File: config.mk
export PLATFORM = ihp-sg13g2
export DESIGN_NAME = fifo_rr_pop_arbiter_flat
export DESIGN_NICKNAME = d
export VERILOG_FILES = /design/src/rtl/fifo_rr_pop_arbiter_if.sv /design/src/rtl/fifo_rr_pop_arbiter.sv /design/src/flat_wrapper.sv
export SDC_FILE = /design/constraint.sdc
export NUM_CORES = 1
export LEC_CHECK = 0
export ABC_AREA = 1
export CAP_MARGIN = 20
export CORE_MARGIN = 20
export CORE_UTILIZATION = 40
export DETAILED_ROUTE_END_ITERATION = 8
export DONT_BUFFER_PORTS = 1
export PLACE_DENSITY = 0.54
export REMOVE_ABC_BUFFERS = 1
export SYNTH_ARGS = -nofsm -noshare
export SYNTH_HDL_FRONTEND = slang
export SYNTH_SLANG_ARGS = --single-unit
File: constraint.sdc
create_clock -name clk -period 2.05 [get_ports clk]
set_clock_uncertainty 0.2 [all_clocks]
set_input_delay 0.5125 -clock clk [delete_from_list [all_inputs] [get_ports clk]]
set_output_delay 0.5125 -clock clk [all_outputs]
set_load 0.02 [all_outputs]
File: src/rtl/fifo_rr_pop_arbiter_if.sv
// rtl/fifo_rr_pop_arbiter_if.sv - FIFO-side and downstream-side signal bundle for the VC pop arbiter
interface fifo_rr_pop_arbiter_if #(
    parameter int DATA_WIDTH = 12,
    parameter int CNT_WIDTH  = 16
);
    logic [3:0]              fifo_empty;
    logic [3:0]              fifo_almost_empty;
    logic [4*DATA_WIDTH-1:0] fifo_data;
    logic                    pause;
    logic [3:0]              fifo_pop;
    logic [DATA_WIDTH-1:0]   data_out;
    logic                    valid_out;
    logic [1:0]              src_id;
    logic [CNT_WIDTH-1:0]    word_count;

    modport master (
        input  fifo_empty,
        input  fifo_almost_empty,
        input  fifo_data,
        input  pause,
        output fifo_pop,
        output data_out,
        output valid_out,
        output src_id,
        output word_count
    );

    modport slave (
        output fifo_empty,
        output fifo_almost_empty,
        output fifo_data,
        output pause,
        input  fifo_pop,
        input  data_out,
        input  valid_out,
        input  src_id,
        input  word_count
    );
endinterface

File: src/rtl/fifo_rr_pop_arbiter.sv
// rtl/fifo_rr_pop_arbiter.sv - round-robin pop arbiter over four VC FIFOs with 2-stage read pipeline
// Defining ARB_STRICT_PRIO_EN replaces round-robin with fixed priority VC0 > VC1 > VC2 > VC3.
module fifo_rr_pop_arbiter #(
    parameter int DATA_WIDTH = 12,
    parameter int CNT_WIDTH  = 16
) (
    input logic                   clk,
    input logic                   reset,
    fifo_rr_pop_arbiter_if.master bus
);
    logic [3:0]            w_eligible;
    logic [3:0]            w_pop;
    logic                  w_grant_vld;
    logic [1:0]            w_grant_id;
    logic [DATA_WIDTH-1:0] w_pend_word;

    logic [3:0]            r_popped_last;
    logic                  r_pend_valid;
    logic [1:0]            r_pend_id;
    logic [DATA_WIDTH-1:0] r_data_out;
    logic                  r_valid_out;
    logic [1:0]            r_src_id;
    logic [CNT_WIDTH-1:0]  r_word_count;

    // FIFO flags lag their own pop by a cycle, so a count-1 FIFO just popped looks non-empty.
    assign w_eligible = ~bus.fifo_empty & ~(bus.fifo_almost_empty & r_popped_last);

`ifdef ARB_STRICT_PRIO_EN
    always_comb begin
        w_grant_vld = 1'b0;
        w_grant_id  = 2'd0;
        for (int i = 3; i >= 0; i--) begin
            if (w_eligible[i]) begin
                w_grant_vld = 1'b1;
                w_grant_id  = 2'(i);
            end
        end
    end
`else
    logic [1:0] r_rr_ptr;
    logic [7:0] w_elig_dbl;
    logic [3:0] w_rot;
    logic [1:0] w_offset;

    // Rotate eligibility so bit 0 is the pointer's VC; lowest set bit is the winner's offset.
    assign w_elig_dbl = {w_eligible, w_eligible};
    assign w_rot      = w_elig_dbl[r_rr_ptr +: 4];

    always_comb begin
        w_grant_vld = 1'b0;
        w_offset    = 2'd0;
        for (int k = 3; k >= 0; k--) begin
            if (w_rot[k]) begin
                w_grant_vld = 1'b1;
                w_offset    = 2'(k);
            end
        end
    end

    assign w_grant_id = r_rr_ptr + w_offset;

    always_ff @(posedge clk) begin
        if (reset) begin
            r_rr_ptr <= 2'd0;
        end else if (|w_pop) begin
            r_rr_ptr <= w_grant_id + 2'd1;
        end
    end
`endif

    always_comb begin
        w_pop = 4'b0000;
        if (!reset && !bus.pause && w_grant_vld) begin
            w_pop[w_grant_id] = 1'b1;
        end
    end

    always_comb begin
        w_pend_word = bus.fifo_data[0 +: DATA_WIDTH];
        case (r_pend_id)
            2'd0: w_pend_word = bus.fifo_data[0*DATA_WIDTH +: DATA_WIDTH];
            2'd1: w_pend_word = bus.fifo_data[1*DATA_WIDTH +: DATA_WIDTH];
            2'd2: w_pend_word = bus.fifo_data[2*DATA_WIDTH +: DATA_WIDTH];
            2'd3: w_pend_word = bus.fifo_data[3*DATA_WIDTH +: DATA_WIDTH];
            default: w_pend_word = bus.fifo_data[0 +: DATA_WIDTH];
        endcase
    end

    always_ff @(posedge clk) begin
        if (reset) begin
            r_popped_last <= 4'b0000;
            r_pend_valid  <= 1'b0;
            r_pend_id     <= 2'd0;
            r_data_out    <= '0;
            r_valid_out   <= 1'b0;
            r_src_id      <= 2'd0;
            r_word_count  <= '0;
        end else begin
            r_popped_last <= w_pop;
            r_pend_valid  <= |w_pop;
            if (|w_pop) begin
                r_pend_id <= w_grant_id;
            end
            // The FIFO's registered read data is valid the cycle after its pop.
            r_valid_out <= r_pend_valid;
            if (r_pend_valid) begin
                r_data_out <= w_pend_word;
                r_src_id   <= r_pend_id;
            end
            if (r_valid_out && (r_word_count != {CNT_WIDTH{1'b1}})) begin
                r_word_count <= r_word_count + 1'b1;
            end
        end
    end

    assign bus.fifo_pop   = w_pop;
    assign bus.data_out   = r_data_out;
    assign bus.valid_out  = r_valid_out;
    assign bus.src_id     = r_src_id;
    assign bus.word_count = r_word_count;
endmodule

File: src/flat_wrapper.sv
// flat-port wrapper written by rule: the top's interface ports become plain ports
module fifo_rr_pop_arbiter_flat 
#(
    parameter int DATA_WIDTH = 12,
    parameter int CNT_WIDTH  = 16
)
  (clk, reset, bus_fifo_empty, bus_fifo_almost_empty, bus_fifo_data, bus_pause, bus_fifo_pop, bus_data_out, bus_valid_out, bus_src_id, bus_word_count);
  fifo_rr_pop_arbiter_if #(.DATA_WIDTH(DATA_WIDTH), .CNT_WIDTH(CNT_WIDTH)) bus_i ();
  input logic clk;
  input logic reset;
  input wire logic [$bits(bus_i.fifo_empty)-1:0] bus_fifo_empty;
  input wire logic [$bits(bus_i.fifo_almost_empty)-1:0] bus_fifo_almost_empty;
  input wire logic [$bits(bus_i.fifo_data)-1:0] bus_fifo_data;
  input wire logic [$bits(bus_i.pause)-1:0] bus_pause;
  output wire logic [$bits(bus_i.fifo_pop)-1:0] bus_fifo_pop;
  output wire logic [$bits(bus_i.data_out)-1:0] bus_data_out;
  output wire logic [$bits(bus_i.valid_out)-1:0] bus_valid_out;
  output wire logic [$bits(bus_i.src_id)-1:0] bus_src_id;
  output wire logic [$bits(bus_i.word_count)-1:0] bus_word_count;
  assign bus_i.fifo_empty = bus_fifo_empty;
  assign bus_i.fifo_almost_empty = bus_fifo_almost_empty;
  assign bus_i.fifo_data = bus_fifo_data;
  assign bus_i.pause = bus_pause;
  assign bus_fifo_pop = bus_i.fifo_pop;
  assign bus_data_out = bus_i.data_out;
  assign bus_valid_out = bus_i.valid_out;
  assign bus_src_id = bus_i.src_id;
  assign bus_word_count = bus_i.word_count;
  fifo_rr_pop_arbiter #(.DATA_WIDTH(DATA_WIDTH), .CNT_WIDTH(CNT_WIDTH)) u_core (.clk(clk), .reset(reset), .bus(bus_i));
endmodule
Yosys cells after proc, flatten, opt, wreduce, memory -nomap -nowiden
Index checks and enable logic that the tools add are counted.

Flip-flop bits (word level): 40. Bits in latches: 0. Memory bits (writable): 0. Memory bits (read-only): 0. Input bits: 59. Output and inout bits: 35. Word-level logic and storage cells: 42. Memories kept: 0.

Add/sub/neg operators: 3. $mul: 0. Divide/modulo/power cells: 0. Order comparisons: 2. Equal/unequal tests: 4. Shifts and indexed selects: 1. Muxes and demuxes: 12. Bitwise gates (word level): 4. Reduce and logical (&&, ||, !) cells: 8.

Operator list (number): $pmux W12 S4 (1); $add A16 B1 Y16 const B (1); $ne A16 B16 Y1 const B (1); $and A4 B4 Y4 (2); $mux W2 (4); $not A4 Y4 (2); $shiftx A8 B3 Y4 (1); $mux W1 (5); $eq A2 B2 Y1 const B (2); $logic_and A1 B1 Y1 (4); $mux W4 (1); $reduce_or A4 Y1 (1); $lt A2 B3 Y1 const B (1); $add A2 B1 Y2 const B (1); $add A2 B2 Y2 (1); $demux W1 S2 (1); $eq A2 B1 Y1 const B (1); $ge A2 B1 Y1 const B (1); $logic_not A1 Y1 (2); $logic_not A2 Y1 (1).

Longest topological paths before layout
Gate-level depths: netlist (run 1).

Depth after elaboration: 15. Depth in mapped cells: 12. Mapped depth without buffers: 12.

Worst setup path after synthesis (run 1)
OpenSTA, ideal clock, no wires.

Path type: input -> output. From: input port bus_fifo_almost_empty[0]. To: output port bus_fifo_pop[2]. Arrival time: 1.463 ns. Required time: 1.337 ns. Path slack: -0.126 ns. Stages on the path: 12. Path buffers: 0. Path through: nand2_1 nand3_1 nand2_1 nand2_1 nand2_1 nor2_1 nand2_1 nand2_1 nand2_1 nand2_1 nand3_1 a21oi_1.

Longest elaborated chain between the ends: 14. Elaborated cells on any way between the ends: 20. Those cells by class: 1 x add/sub; 2 x order compare; 1 x shift; 11 x mux; 3 x bitwise; 2 x reduce/logical.

Ends and longest elaborated chain: start, declared (line flat_wrapper.sv:12) `input wire logic [$bits(bus_i.fifo_almost_empty)-1:0] bus_fifo_almost_empty;`; $and A4 B4 Y4 (*) (line fifo_rr_pop_arbiter.sv:26) `assign w_eligible = ~bus.fifo_empty & ~(bus.fifo_almost_empty & r_popped_last);`; $not A4 Y4 (*) (line fifo_rr_pop_arbiter.sv:26); $and A4 B4 Y4 (*) (line fifo_rr_pop_arbiter.sv:26); $shiftx A8 B3 Y4 (*) (line fifo_rr_pop_arbiter.sv:47) `assign w_rot = w_elig_dbl[r_rr_ptr +: 4];`; $mux W2 (4 in series) (line fifo_rr_pop_arbiter.sv:53) `if (w_rot[k]) begin`; $add A2 B2 Y2 (line fifo_rr_pop_arbiter.sv:60) `assign w_grant_id = r_rr_ptr + w_offset;`; $lt A2 B3 Y1 (implied by the code) / $ge A2 B1 Y1 (equally long branches) (line fifo_rr_pop_arbiter.sv:74) `w_pop[w_grant_id] = 1'b1;`; $logic_and A1 B1 Y1 (implied by the code) (line fifo_rr_pop_arbiter.sv:74); $mux W1 (implied by the code) (line fifo_rr_pop_arbiter.sv:74); $demux W1 S2 (line fifo_rr_pop_arbiter.sv:74); $mux W4 (*) (line fifo_rr_pop_arbiter.sv:73) `if (!reset && !bus.pause && w_grant_vld) begin`; end, declared (line flat_wrapper.sv:15) `output wire logic [$bits(bus_i.fifo_pop)-1:0] bus_fifo_pop;`.

Mark *: on every way between the ends. The rest lies on a longest branch, timed or not.

Worst setup path after layout (run 1)
Ends and elaborated chain as after synthesis.

==> impl_metrics.csv, run 1 <==
group,metric,value,unit
die,fp.dieH,143.4,µm
synth,syn_avg_cell_area,13.41,µm²
timing,setup_viol,4,
synth,ys_ff_latch,40,
timing,worst_slew_pin_slew,0.2539,ns
clock_tree,clock_sinks,40,
timing,fin_crit_sh,108.3,%
critical_path,setup.worst_path.end_class,"output pin",
die,pin_count,94,
critical_path,cp.arrival,1.51,ns
power_and_ir_drop,leakage,322.9,nW
power_and_ir_drop,p_comb_share,27.3,%
min_path,min-delay-start,"u_core.r_pend_valid",
placement,port_buffers,0,
power_and_ir_drop,p_total,2.168,mW
global_routing,antenna_found_initial,0,
min_path,whs_path_depth,1,
critical_path,reg2reg_from,"u_core.r_rr_ptr[0]",
finish,stdcell_count,418,
timing,hold_viol,0,
finish,num_antenna_cells,0,
power_and_ir_drop,pwr-share-clk,15.3,%
critical_path,ff2ff_path_depth,18,
clock_tree,cts_hold_buf,0,
die,die_width,143.4,µm
placement,placed_area,0.004776,mm²
routing,vias,2205,
finish,multi_input_area,0.002023,mm²
die,die-area,0.02057,mm²
outcome,violations,"setup timing",
routing,first_pass_iters,4,
power_and_ir_drop,swShare,27.07,%
finish,utilization,50.86,%
placement,dp_cells,390,
critical_path,critPathMaxStageDelay,0.14,ns
timing,slew_viol_final,0,
synth,ys_types,22,
critical_path,worst_ep_required_time,1.34,ns
synth,netlist.area_leader.share,45.80,%
synth,synth_area,0.004278,mm²
power_and_ir_drop,p_switching,0.5869,mW
global_routing,grt_pass1_wl,14670,µm
die,core,0.01014,mm²
critical_path,cp-start-kind,"primary input",
finish,regArea,0.001961,mm²
critical_path,crit_fanout,3,
die,rows,26,
critical_path,cp_top_family,"simple AND/OR/NAND/NOR gates",
global_routing,grt_pass1_vias,2342,
finish,layout-drive-gt1-share,10.77,%
clock_tree,cts_tree,"done",
critical_path,path_class,"in2out",
critical_path,worst-path-buf-inv,3,
synth,yosysMostFrequentCell,"nand2_1",
finish,num-fill-cells,634,
clock_tree,cts_buffers,9,
clock_tree,cts_htree_levels,3,
outcome,outcome,"complete, but fails checks",
timing,setup_slack,-0.1710,ns
finish,fin_area,0.005158,mm²
synth,synthFlopType,"dfrbpq_1",
synth,ys_seq_area_share,45.80,%
finish,syn_to_final_growth,20.57,%
timing,fmax,0.4502,GHz
power_and_ir_drop,powerDensity,420.3,mW/mm²
clock_tree,clockRootBuffer,"buf_4",
timing,period_minus_slack,2.221,ns
clock_tree,clockBufferDepth,2,
routing,dr.first_iter.drc_count,116,
die,n_tap_cell,0,
critical_path,startpoint,"bus_fifo_almost_empty[0]",
finish,nNetsFinal,479,
die,start_util,42.18,%
timing,rsz0062_at_grt,"true",
global_routing,grt_usage,6.617,%
min_path,holdCritPathClass,"reg2reg",
routing,drcViolationCount,0,
timing,slew_headroom,89.87,%
synth,syn_inst,319,
power_and_ir_drop,peakVddDrop,7856,µV
placement,routabilityCongestion,0.5729,
power_and_ir_drop,p_seq_share,57.3,%
routing,route.detailed.wl_per_inst,22.63,µm
synth,yosys-top-cells-count,"78 x nand2_1, 40 x dfrbpq_1, 40 x inv_1",
routing,ant_nets,0,
synth,yosys_warnings,1,
critical_path,critical-path-slowest-cell,"nand3_1",
flow_run,maxCapViolations,0,
critical_path,crit_chain,"nand2_2 > nand3_1 > nand3_1 > nand2_2 > inv_2 > nand2_2 > nand2b_1 > nand3_1 > nand2_2 > nand3_1 > buf_1 > a21oi_2 > buf_2",
clock_tree,clk_pin_slew_worst_paths,0.04,ns
synth,ys_top_cells_by_area,"dfrbpq_1 46%, nand2_1 13%, a21oi_1 7.4%",
placement,hpwl,7545,µm
timing,drv_fanout,0,
timing,holdWs,0.1020,ns
power_and_ir_drop,p_int,1.581,mW
global_routing,grt-ovfl-total,0,
synth,synth_area_leader_cell,"dfrbpq_1",
routing,viasPerCell,5.275,
critical_path,worst-path-stages,13,
clock_tree,clkLatencyLatePin,0.23,ns
global_routing,grt_max_degree,10,
routing,wirelength,9458,µm
-- worst reg2reg max path, stage delays in order (launching register included) --
cell and delay, ns:
dfrbpq_2 0.21, buf_8 0.08, nand3_1 0.10, nand3_1 0.09, nand2_2 0.07, inv_2 0.03, nand2_2 0.04, nand2b_1 0.05
nand3_1 0.14, nand2_2 0.07, nand3_1 0.11, buf_1 0.09, buf_1 0.06, buf_1 0.06, buf_1 0.06, buf_1 0.06
buf_1 0.07, buf_2 0.09, a21oi_1 0.06
-- final cells by class --
class | instances | area share (%)
Clock buffer | 9 | 2.533
Inverter | 40 | 4.432
Multi-Input combinational cell | 223 | 39.22
Sequential cell | 40 | 38.02
Tie cell | 40 | 5.628
Timing Repair Buffer | 66 | 10.17
-- kinds of logic after synthesis --
group           synth area share [%]
flops                          45.80
simple gates                   26.46
buf+inv                        8.397
xor+xnor                       1.357
compound gates                 17.81
other cells                   0.1696
-- metal layers --
metal / up-vias / wire length, µm / global-route usage (%)
Metal1: 1242 / - / -
Metal2: 943 / 5181 / 16.30
Metal3: 20 / 4198 / 10.80
Metal4: 0 / 78 / 0
Metal5: - / 0 / 0
-- path summary, 6_finish.rpt --
path / end / slack [ns]
worst min register to register: u_core.bus.valid_out / 0.10
worst max-delay path: bus_fifo_pop[2] / -0.17
worst min-delay path: u_core.bus.valid_out / 0.10
worst max register to register: u_core.r_pend_id[1] / 0.17
-- cells in the final DEF, fill, tap and decap left out, types with 12 or more instances in the layout --
master     n
nand2_1   66
buf_1     57
tiehi     40
dfrbpq_1  39
inv_1     36
a21oi_1   31
o21ai_1   27
nand3_1   26
nor2_1    24
nand2_2   13
a221oi_1  12
-- metrics by stage --
step,setup TNS [ns],setup WS (ns)
3_3_place_gp,-0.4753,-0.1344
2_1_floorplan,-0.2287,-0.1258
4_1_cts,-0.5241,-0.1212
6_report,-0.5805,-0.1710
3_5_place_dp,-0.5436,-0.1463
5_1_grt,-1.060,-0.2869
-- power groups by stage --
stage | combinational [mW] | sequential, mW | clock [mW]
after global placement | 0.484 | 1.25 | 0
after detailed placement | 0.485 | 1.25 | 0
after floorplan | 0.306 | 1.25 | 0
final | 0.593 | 1.24 | 0.332
after CTS | 0.553 | 1.24 | 0.348
after global routing | 0.672 | 1.25 | 0.377
-- state kept, by name, summed over array words and instances (netlist names) --
name / count
u_core.bus.data_out: 12
u_core.bus.src_id: 2
u_core.r_pend_id: 2
u_core.bus.valid_out: 1
u_core.r_popped_last: 4
u_core.bus.word_count: 16
u_core.r_rr_ptr: 2
u_core.r_pend_valid: 1
-- what timing repair did --
item	CTS	global route
setup endpoints to repair	4	6
setup buffers	27	7
resized for setup	12	17
pin swaps	14	13
No activity file was read; power rests on OpenSTA's default activity.
==> run 2, diff against run 1 <==
--- a/config.mk
+++ b/config.mk
@@ -13,3 +13,3 @@
 export DONT_BUFFER_PORTS = 1
-export PLACE_DENSITY = 0.54
+export PLACE_DENSITY = 0.56
 export REMOVE_ABC_BUFFERS = 1
==> constraint.sdc (replaced) <==
create_clock -name clk -period 2 [get_ports clk]
set_clock_uncertainty 0.2 [all_clocks]
set_input_delay 0.5 -clock clk [delete_from_list [all_inputs] [get_ports clk]]
set_output_delay 0.5 -clock clk [all_outputs]
set_load 0.01 [all_outputs]
==> run 2 against run 1 <==
Effect of this change: the flow still finishes with violations (setup timing); sequential share of layout area down 0.96 points; via count up 3.2%; setup slack worse by 0.0039 ns; global-route usage about the same; cell count up 0.96%; die area unchanged; count of clock-buffer cells in the layout unchanged; register-to-register slack worse by 0.15 ns; clock power up 3%; power up 3.7%; sequential cell count unchanged; non-clock buffer count up 4; highest routed layer is now Metal5.
==> impl_metrics.csv, run 2 (synthesis gave the netlist of run 1 again) <==
group,metric,value,unit
outcome,outcome,"complete, but fails checks",
outcome,violations,"setup timing",
placement,place_worst_setup_slack,-0.09874,ns
clock_tree,clk_pin_slew_worst_paths,0.04,ns
timing,fin_setup_tns,-0.5887,ns
critical_path,reg2reg_from,"u_core.r_rr_ptr[0]",
critical_path,startpoint,"bus_fifo_almost_empty[0]",
timing,slew_headroom,91.39,%
routing,drcViolationCount,0,
routing,route.detailed.wl_per_inst,23.11,µm
power_and_ir_drop,p_switching,0.5955,mW
power_and_ir_drop,pwr-share-clk,15.2,%
global_routing,grt-ovfl-total,0,
routing,dr.first_iter.drc_count,180,
min_path,min-delay-start,"reset",
placement,port_buffers,0,
die,rows,26,
finish,num_antenna_cells,0,
critical_path,cp-start-kind,"primary input",
finish,layout-drive-gt1-share,12.32,%
clock_tree,cts_buffers,9,
finish,final_common_cell,"nand2_1",
clock_tree,clkLatencyLatePin,0.22,ns
critical_path,crit_chain,"nand2_2 > nand3_1 > buf_1 > nand2_1 > nand2_1 > nand2_2 > nor2_2 > buf_1 > nand3_1 > nand2_1 > nand2_2 > nand3_1 > buf_1 > a21oi_2",
power_and_ir_drop,p_seq_share,56.1,%
die,die_width,143.4,µm
finish,largest_reg_flops,16,
clock_tree,clockRootBuffer,"buf_4",
finish,stdcell_count,422,
timing,drv_fanout,0,
timing,slew_viol_final,0,
critical_path,path_class,"in2out",
die,core,0.01014,mm²
routing,wirelength,9753,µm
clock_tree,cts_htree_levels,3,
timing,holdWs,0.1250,ns
critical_path,critical-path-slowest-cell,"buf_1",
critical_path,worst_ep_required_time,1.30,ns
critical_path,worst-path-buf-inv,3,
critical_path,ff2ff_setup_slack,0.02,ns
min_path,whs_path_depth,1,
placement,routabilityCongestion,0.5582,
power_and_ir_drop,leakage,320.8,nW
global_routing,grt_pass1_vias,2322,
critical_path,ff2ff_path_depth,20,
timing,hold_viol,0,
die,die-area,0.02057,mm²
routing,viasPerCell,5.391,
finish,fin_area,0.005293,mm²
timing,period_minus_slack,2.175,ns
finish,utilization,52.18,%
die,n_tap_cell,0,
critical_path,cp.arrival,1.47,ns
global_routing,antenna_found_initial,0,
power_and_ir_drop,p_total,2.249,mW
timing,setup_slack,-0.1749,ns
power_and_ir_drop,p_int,1.653,mW
finish,layout_common_cells,"67 x nand2_1, 57 x buf_1, 40 x tiehi",
placement,dp_cells,382,
die,fp.dieH,143.4,µm
critical_path,setup.worst_path.end_class,"output pin",
finish,nNetsFinal,483,
timing,setup_viol,5,
timing,fmax,0.4598,GHz
min_path,holdCritPathClass,"in2reg",
power_and_ir_drop,powerDensity,425.0,mW/mm²
timing,rsz0062_at_grt,"true",
die,start_util,42.18,%
power_and_ir_drop,p_comb_share,28.8,%
routing,first_pass_iters,4,
global_routing,grt_pass1_wl,14900,µm
timing,worst_slew_pin_slew,0.2158,ns
global_routing,grt_max_degree,10,
placement,placed_area,0.004737,mm²
clock_tree,clock_sinks,40,
flow_run,maxCapViolations,0,
clock_tree,clockBufferDepth,2,
timing,fin_crit_sh,108.7,%
die,pin_count,94,
placement,hpwl,7451,µm
critical_path,cp_top_family,"simple AND/OR/NAND/NOR gates",
critical_path,r2r-end,"u_core.r_pend_id[0]",
global_routing,grt_usage,6.662,%
critical_path,crit_fanout,2,
critical_path,critPathMaxStageDelay,0.12,ns
min_path,min_to,"u_core.r_pend_id[1]",
routing,vias,2275,
power_and_ir_drop,peakVddDrop,4915,µV
routing,ant_nets,0,
finish,syn_to_final_growth,23.71,%
clock_tree,cts_tree,"done",
power_and_ir_drop,swShare,26.48,%
[run 2: worst max path at each step]
stage,to,slack (ns),cells past startpoint
after global routing,bus_fifo_pop[2],-0.28,13
final,bus_fifo_pop[2],-0.17,14
after global placement,bus_fifo_pop[1],-0.10,11
after detailed placement,bus_fifo_pop[2],-0.1,11
after CTS,bus_fifo_pop[2],-0.03,10
after floorplan,bus_fifo_pop[2],-0.09,12
[run 2: worst register-to-register path: cells and delay by family, from the launching register on]
family / cells / stage delay [ns]
flops: 1 / 0.21
simple gates: 8 / 0.54
buf+inv: 12 / 0.90
[run 2: power groups by stage]
stage	Clock, mW	Combinational (mW)	Sequential, mW
6_report	0.341	0.647	1.26
5_1_grt	0.385	0.724	1.27
4_1_cts	0.356	0.578	1.26
3_5_place_dp	0	0.470	1.27
3_3_place_gp	0	0.469	1.27
2_1_floorplan	0	0.308	1.26
[run 2: layout make-up]
cell class | instances | area (µm²)
fill | 613 | 4850
sequential | 40 | 1961
inverter | 40 | 230.4
multi-input combinational | 223 | 2032
timing repair buffer | 70 | 647.7
tie | 40 | 290.3
clock buffer | 9 | 130.6
[run 2: routing by layer]
| metal | vias up | track usage [%] | wire, µm |
|---|---|---|---|
| Metal1 | 1253 | - | - |
| Metal2 | 973 | 17.45 | 5483 |
| Metal3 | 47 | 9.867 | 4081 |
| Metal4 | 2 | 0.2759 | 184 |
| Metal5 | - | 0 | 2 |
[run 2: repair_timing]
item	CTS	global route
cloned	0	0
endpoints found under the setup margin	4	7
setup buffers	37	7
gates resized for setup	24	16
hold buffers	0	0
pin swaps	12	3
==> run 3, diff against run 2 <==
PLACE_DENSITY = 0.54   (was 0.56)
clock period = 2.8 ns   (was 2 ns; I/O delays follow)
==> run 3 against run 2 <==
Effect of this change: the flow now finishes without violations; sequential power decreased by 28%; non-clock buffer count decreased by 50; routed wire length decreased by 9.2%; via count decreased by 12%; design area decreased by 11%; cell count decreased by 12%; die area unchanged; power decreased by 36%; first-iteration DRC count decreased by 49%.
==> impl_metrics.csv, run 3 (synthesis gave the netlist of run 1 again) <==
group,metric,value,unit
critical_path,cp.arrival,1.74,ns
routing,vias,2002,
placement,dp_cells,360,
critical_path,worst_ep_required_time,1.90,ns
clock_tree,clock_sinks,40,
min_path,holdCritPathClass,"reg2reg",
critical_path,setup.worst_path.end_class,"output pin",
global_routing,grt_usage,6.143,%
clock_tree,cts_hold_buf,0,
clock_tree,clockBufferDepth,2,
die,die_width,143.4,µm
placement,routabilityCongestion,0.5799,
die,start_util,42.18,%
routing,dr_wl_metal4,26,µm
die,core,0.01014,mm²
global_routing,antenna_found_initial,0,
clock_tree,cts_htree_levels,3,
finish,layout_common_cells,"78 x nand2_1, 40 x inv_1, 40 x dfrbpq_1, 40 x tiehi, 34 x a21oi_1",
critical_path,path_class,"in2out",
power_and_ir_drop,peakVddDrop,1942,µV
finish,fin_area,0.004701,mm²
critical_path,cp-start-kind,"primary input",
finish,stdcell_count,372,
timing,setup_viol,0,
routing,dr.first_iter.drc_count,92,
placement,port_buffers,0,
clock_tree,clk_pin_slew_worst_paths,0.04,ns
power_and_ir_drop,p_total,1.442,mW
global_routing,grt_pass1_vias,2089,
finish,syn_to_final_growth,9.881,%
finish,nNetsFinal,433,
die,die-area,0.02057,mm²
timing,slew_headroom,90.45,%
timing,worst_slew_pin_slew,0.2395,ns
timing,setup_slack,0.1572,ns
finish,layout-drive-gt1-share,3.763,%
timing,fmax,0.3784,GHz
placement,hpwl,7317,µm
routing,wl_metal2,4714,µm
timing,fin_crit_sh,94.39,%
global_routing,grt-ovfl-total,0,
timing,drv_fanout,0,
routing,ant_nets,0,
routing,wl_metal3,4112,µm
routing,viasPerCell,5.382,
die,n_tap_cell,0,
routing,first_pass_iters,4,
finish,final_common_cell,"nand2_1",
die,rows,26,
global_routing,grt_max_degree,10,
outcome,outcome,"completed",
die,fp.dieH,143.4,µm
placement,placed_area,0.004543,mm²
die,pin_count,94,
finish,largest_reg_flops,16,
clock_tree,cts_buffers,9,
clock_tree,cts_tree,"done",
timing,slew_viol_final,0,
global_routing,grt_pass1_wl,13540,µm
routing,drcViolationCount,0,
routing,route.detailed.wl_per_inst,23.80,µm
finish,num-fill-cells,651,
flow_run,maxCapViolations,0,
placement,place_worst_setup_slack,0.1446,ns
power_and_ir_drop,leakage,347.0,nW
timing,holdWs,0.09846,ns
timing,hold_viol,0,
finish,num_antenna_cells,0,
timing,period_minus_slack,2.643,ns
power_and_ir_drop,powerDensity,306.8,mW/mm²
critical_path,crit_fanout,5,
clock_tree,clockRootBuffer,"buf_4",
routing,wirelength,8853,µm
clock_tree,clkLatencyLatePin,0.22,ns
==> run 3: changes by cell type in the layout (fill, tap and decap cells not counted), moves of 3 or more <==
| cell | change |
|---|---|
| a21oi_1 | +4 |
| buf_2 | -5 |
| buf_1 | -37 |
| nand2_2 | -11 |
| inv_1 | +5 |
| nor2_2 | -3 |
| a21oi_2 | -4 |
| inv_2 | -4 |
| nand2_1 | +11 |
| nor2_1 | +3 |
| buf_8 | -8 |
==> run 3: layer usage <==
layer / vias up / track usage (%) / part of all wire (%)
Metal1: 1149 / - / -
Metal2: 843 / 15.06 / 53
Metal5: - / 0 / 0
Metal4: 0 / 0 / 0.29
Metal3: 10 / 10.08 / 46
==> run 3: area by class of cell <==
class,count,area [µm²],share of cell area [%]
sequential,40,1960,41.68
multi-input combinational,223,1958,41.64
tie,40,290.3,6.175
inverter,40,217.7,4.631
timing repair buffer,20,145.2,3.088
clock buffer,9,130.6,2.779
==> run 3: worst paths after layout <==
kind	from	endpoint	slack, ns	cells past startpoint
hold / removal	u_core.r_pend_valid	u_core.bus.valid_out	0.1	1
setup reg to reg	u_core.bus.word_count[0]	u_core.bus.word_count[5]	0.81	10
hold reg to reg	u_core.r_pend_valid	u_core.bus.valid_out	0.1	1
setup / recovery	bus_fifo_almost_empty[1]	bus_fifo_pop[2]	0.16	11
==> run 3: report_power, final <==
group          internal [mW]  switching [mW]  total [mW]
clock                  0.118           0.121       0.239
sequential             0.857          0.0454       0.902
combinational          0.107           0.194       0.300
total                   1.08           0.360        1.44
==> run 3: what timing repair did <==
action                                  CTS  global route
setup buffers                             0             3
gates resized for setup                   0             1
endpoints found under the setup margin    0             1
==> run 3: critical path, cell delays in order <==
cell and delay (ns):
a21oi_1 0.09, nand2_1 0.08, nand3_1 0.05, nand2_1 0.07
inv_1 0.04, nand2_1 0.05, nand2b_1 0.06, nand3_1 0.19
nand2_1 0.13, nand3_1 0.17, a21oi_2 0.12
==> run 3: metrics by stage <==
step	setup TNS, ns	util (%)
5_1_grt	-0.008402	46.35
3_5_place_dp	0	44.79
6_report	0	46.35
3_3_place_gp	0	44.79
4_1_cts	0	46.08
2_1_floorplan	0	-
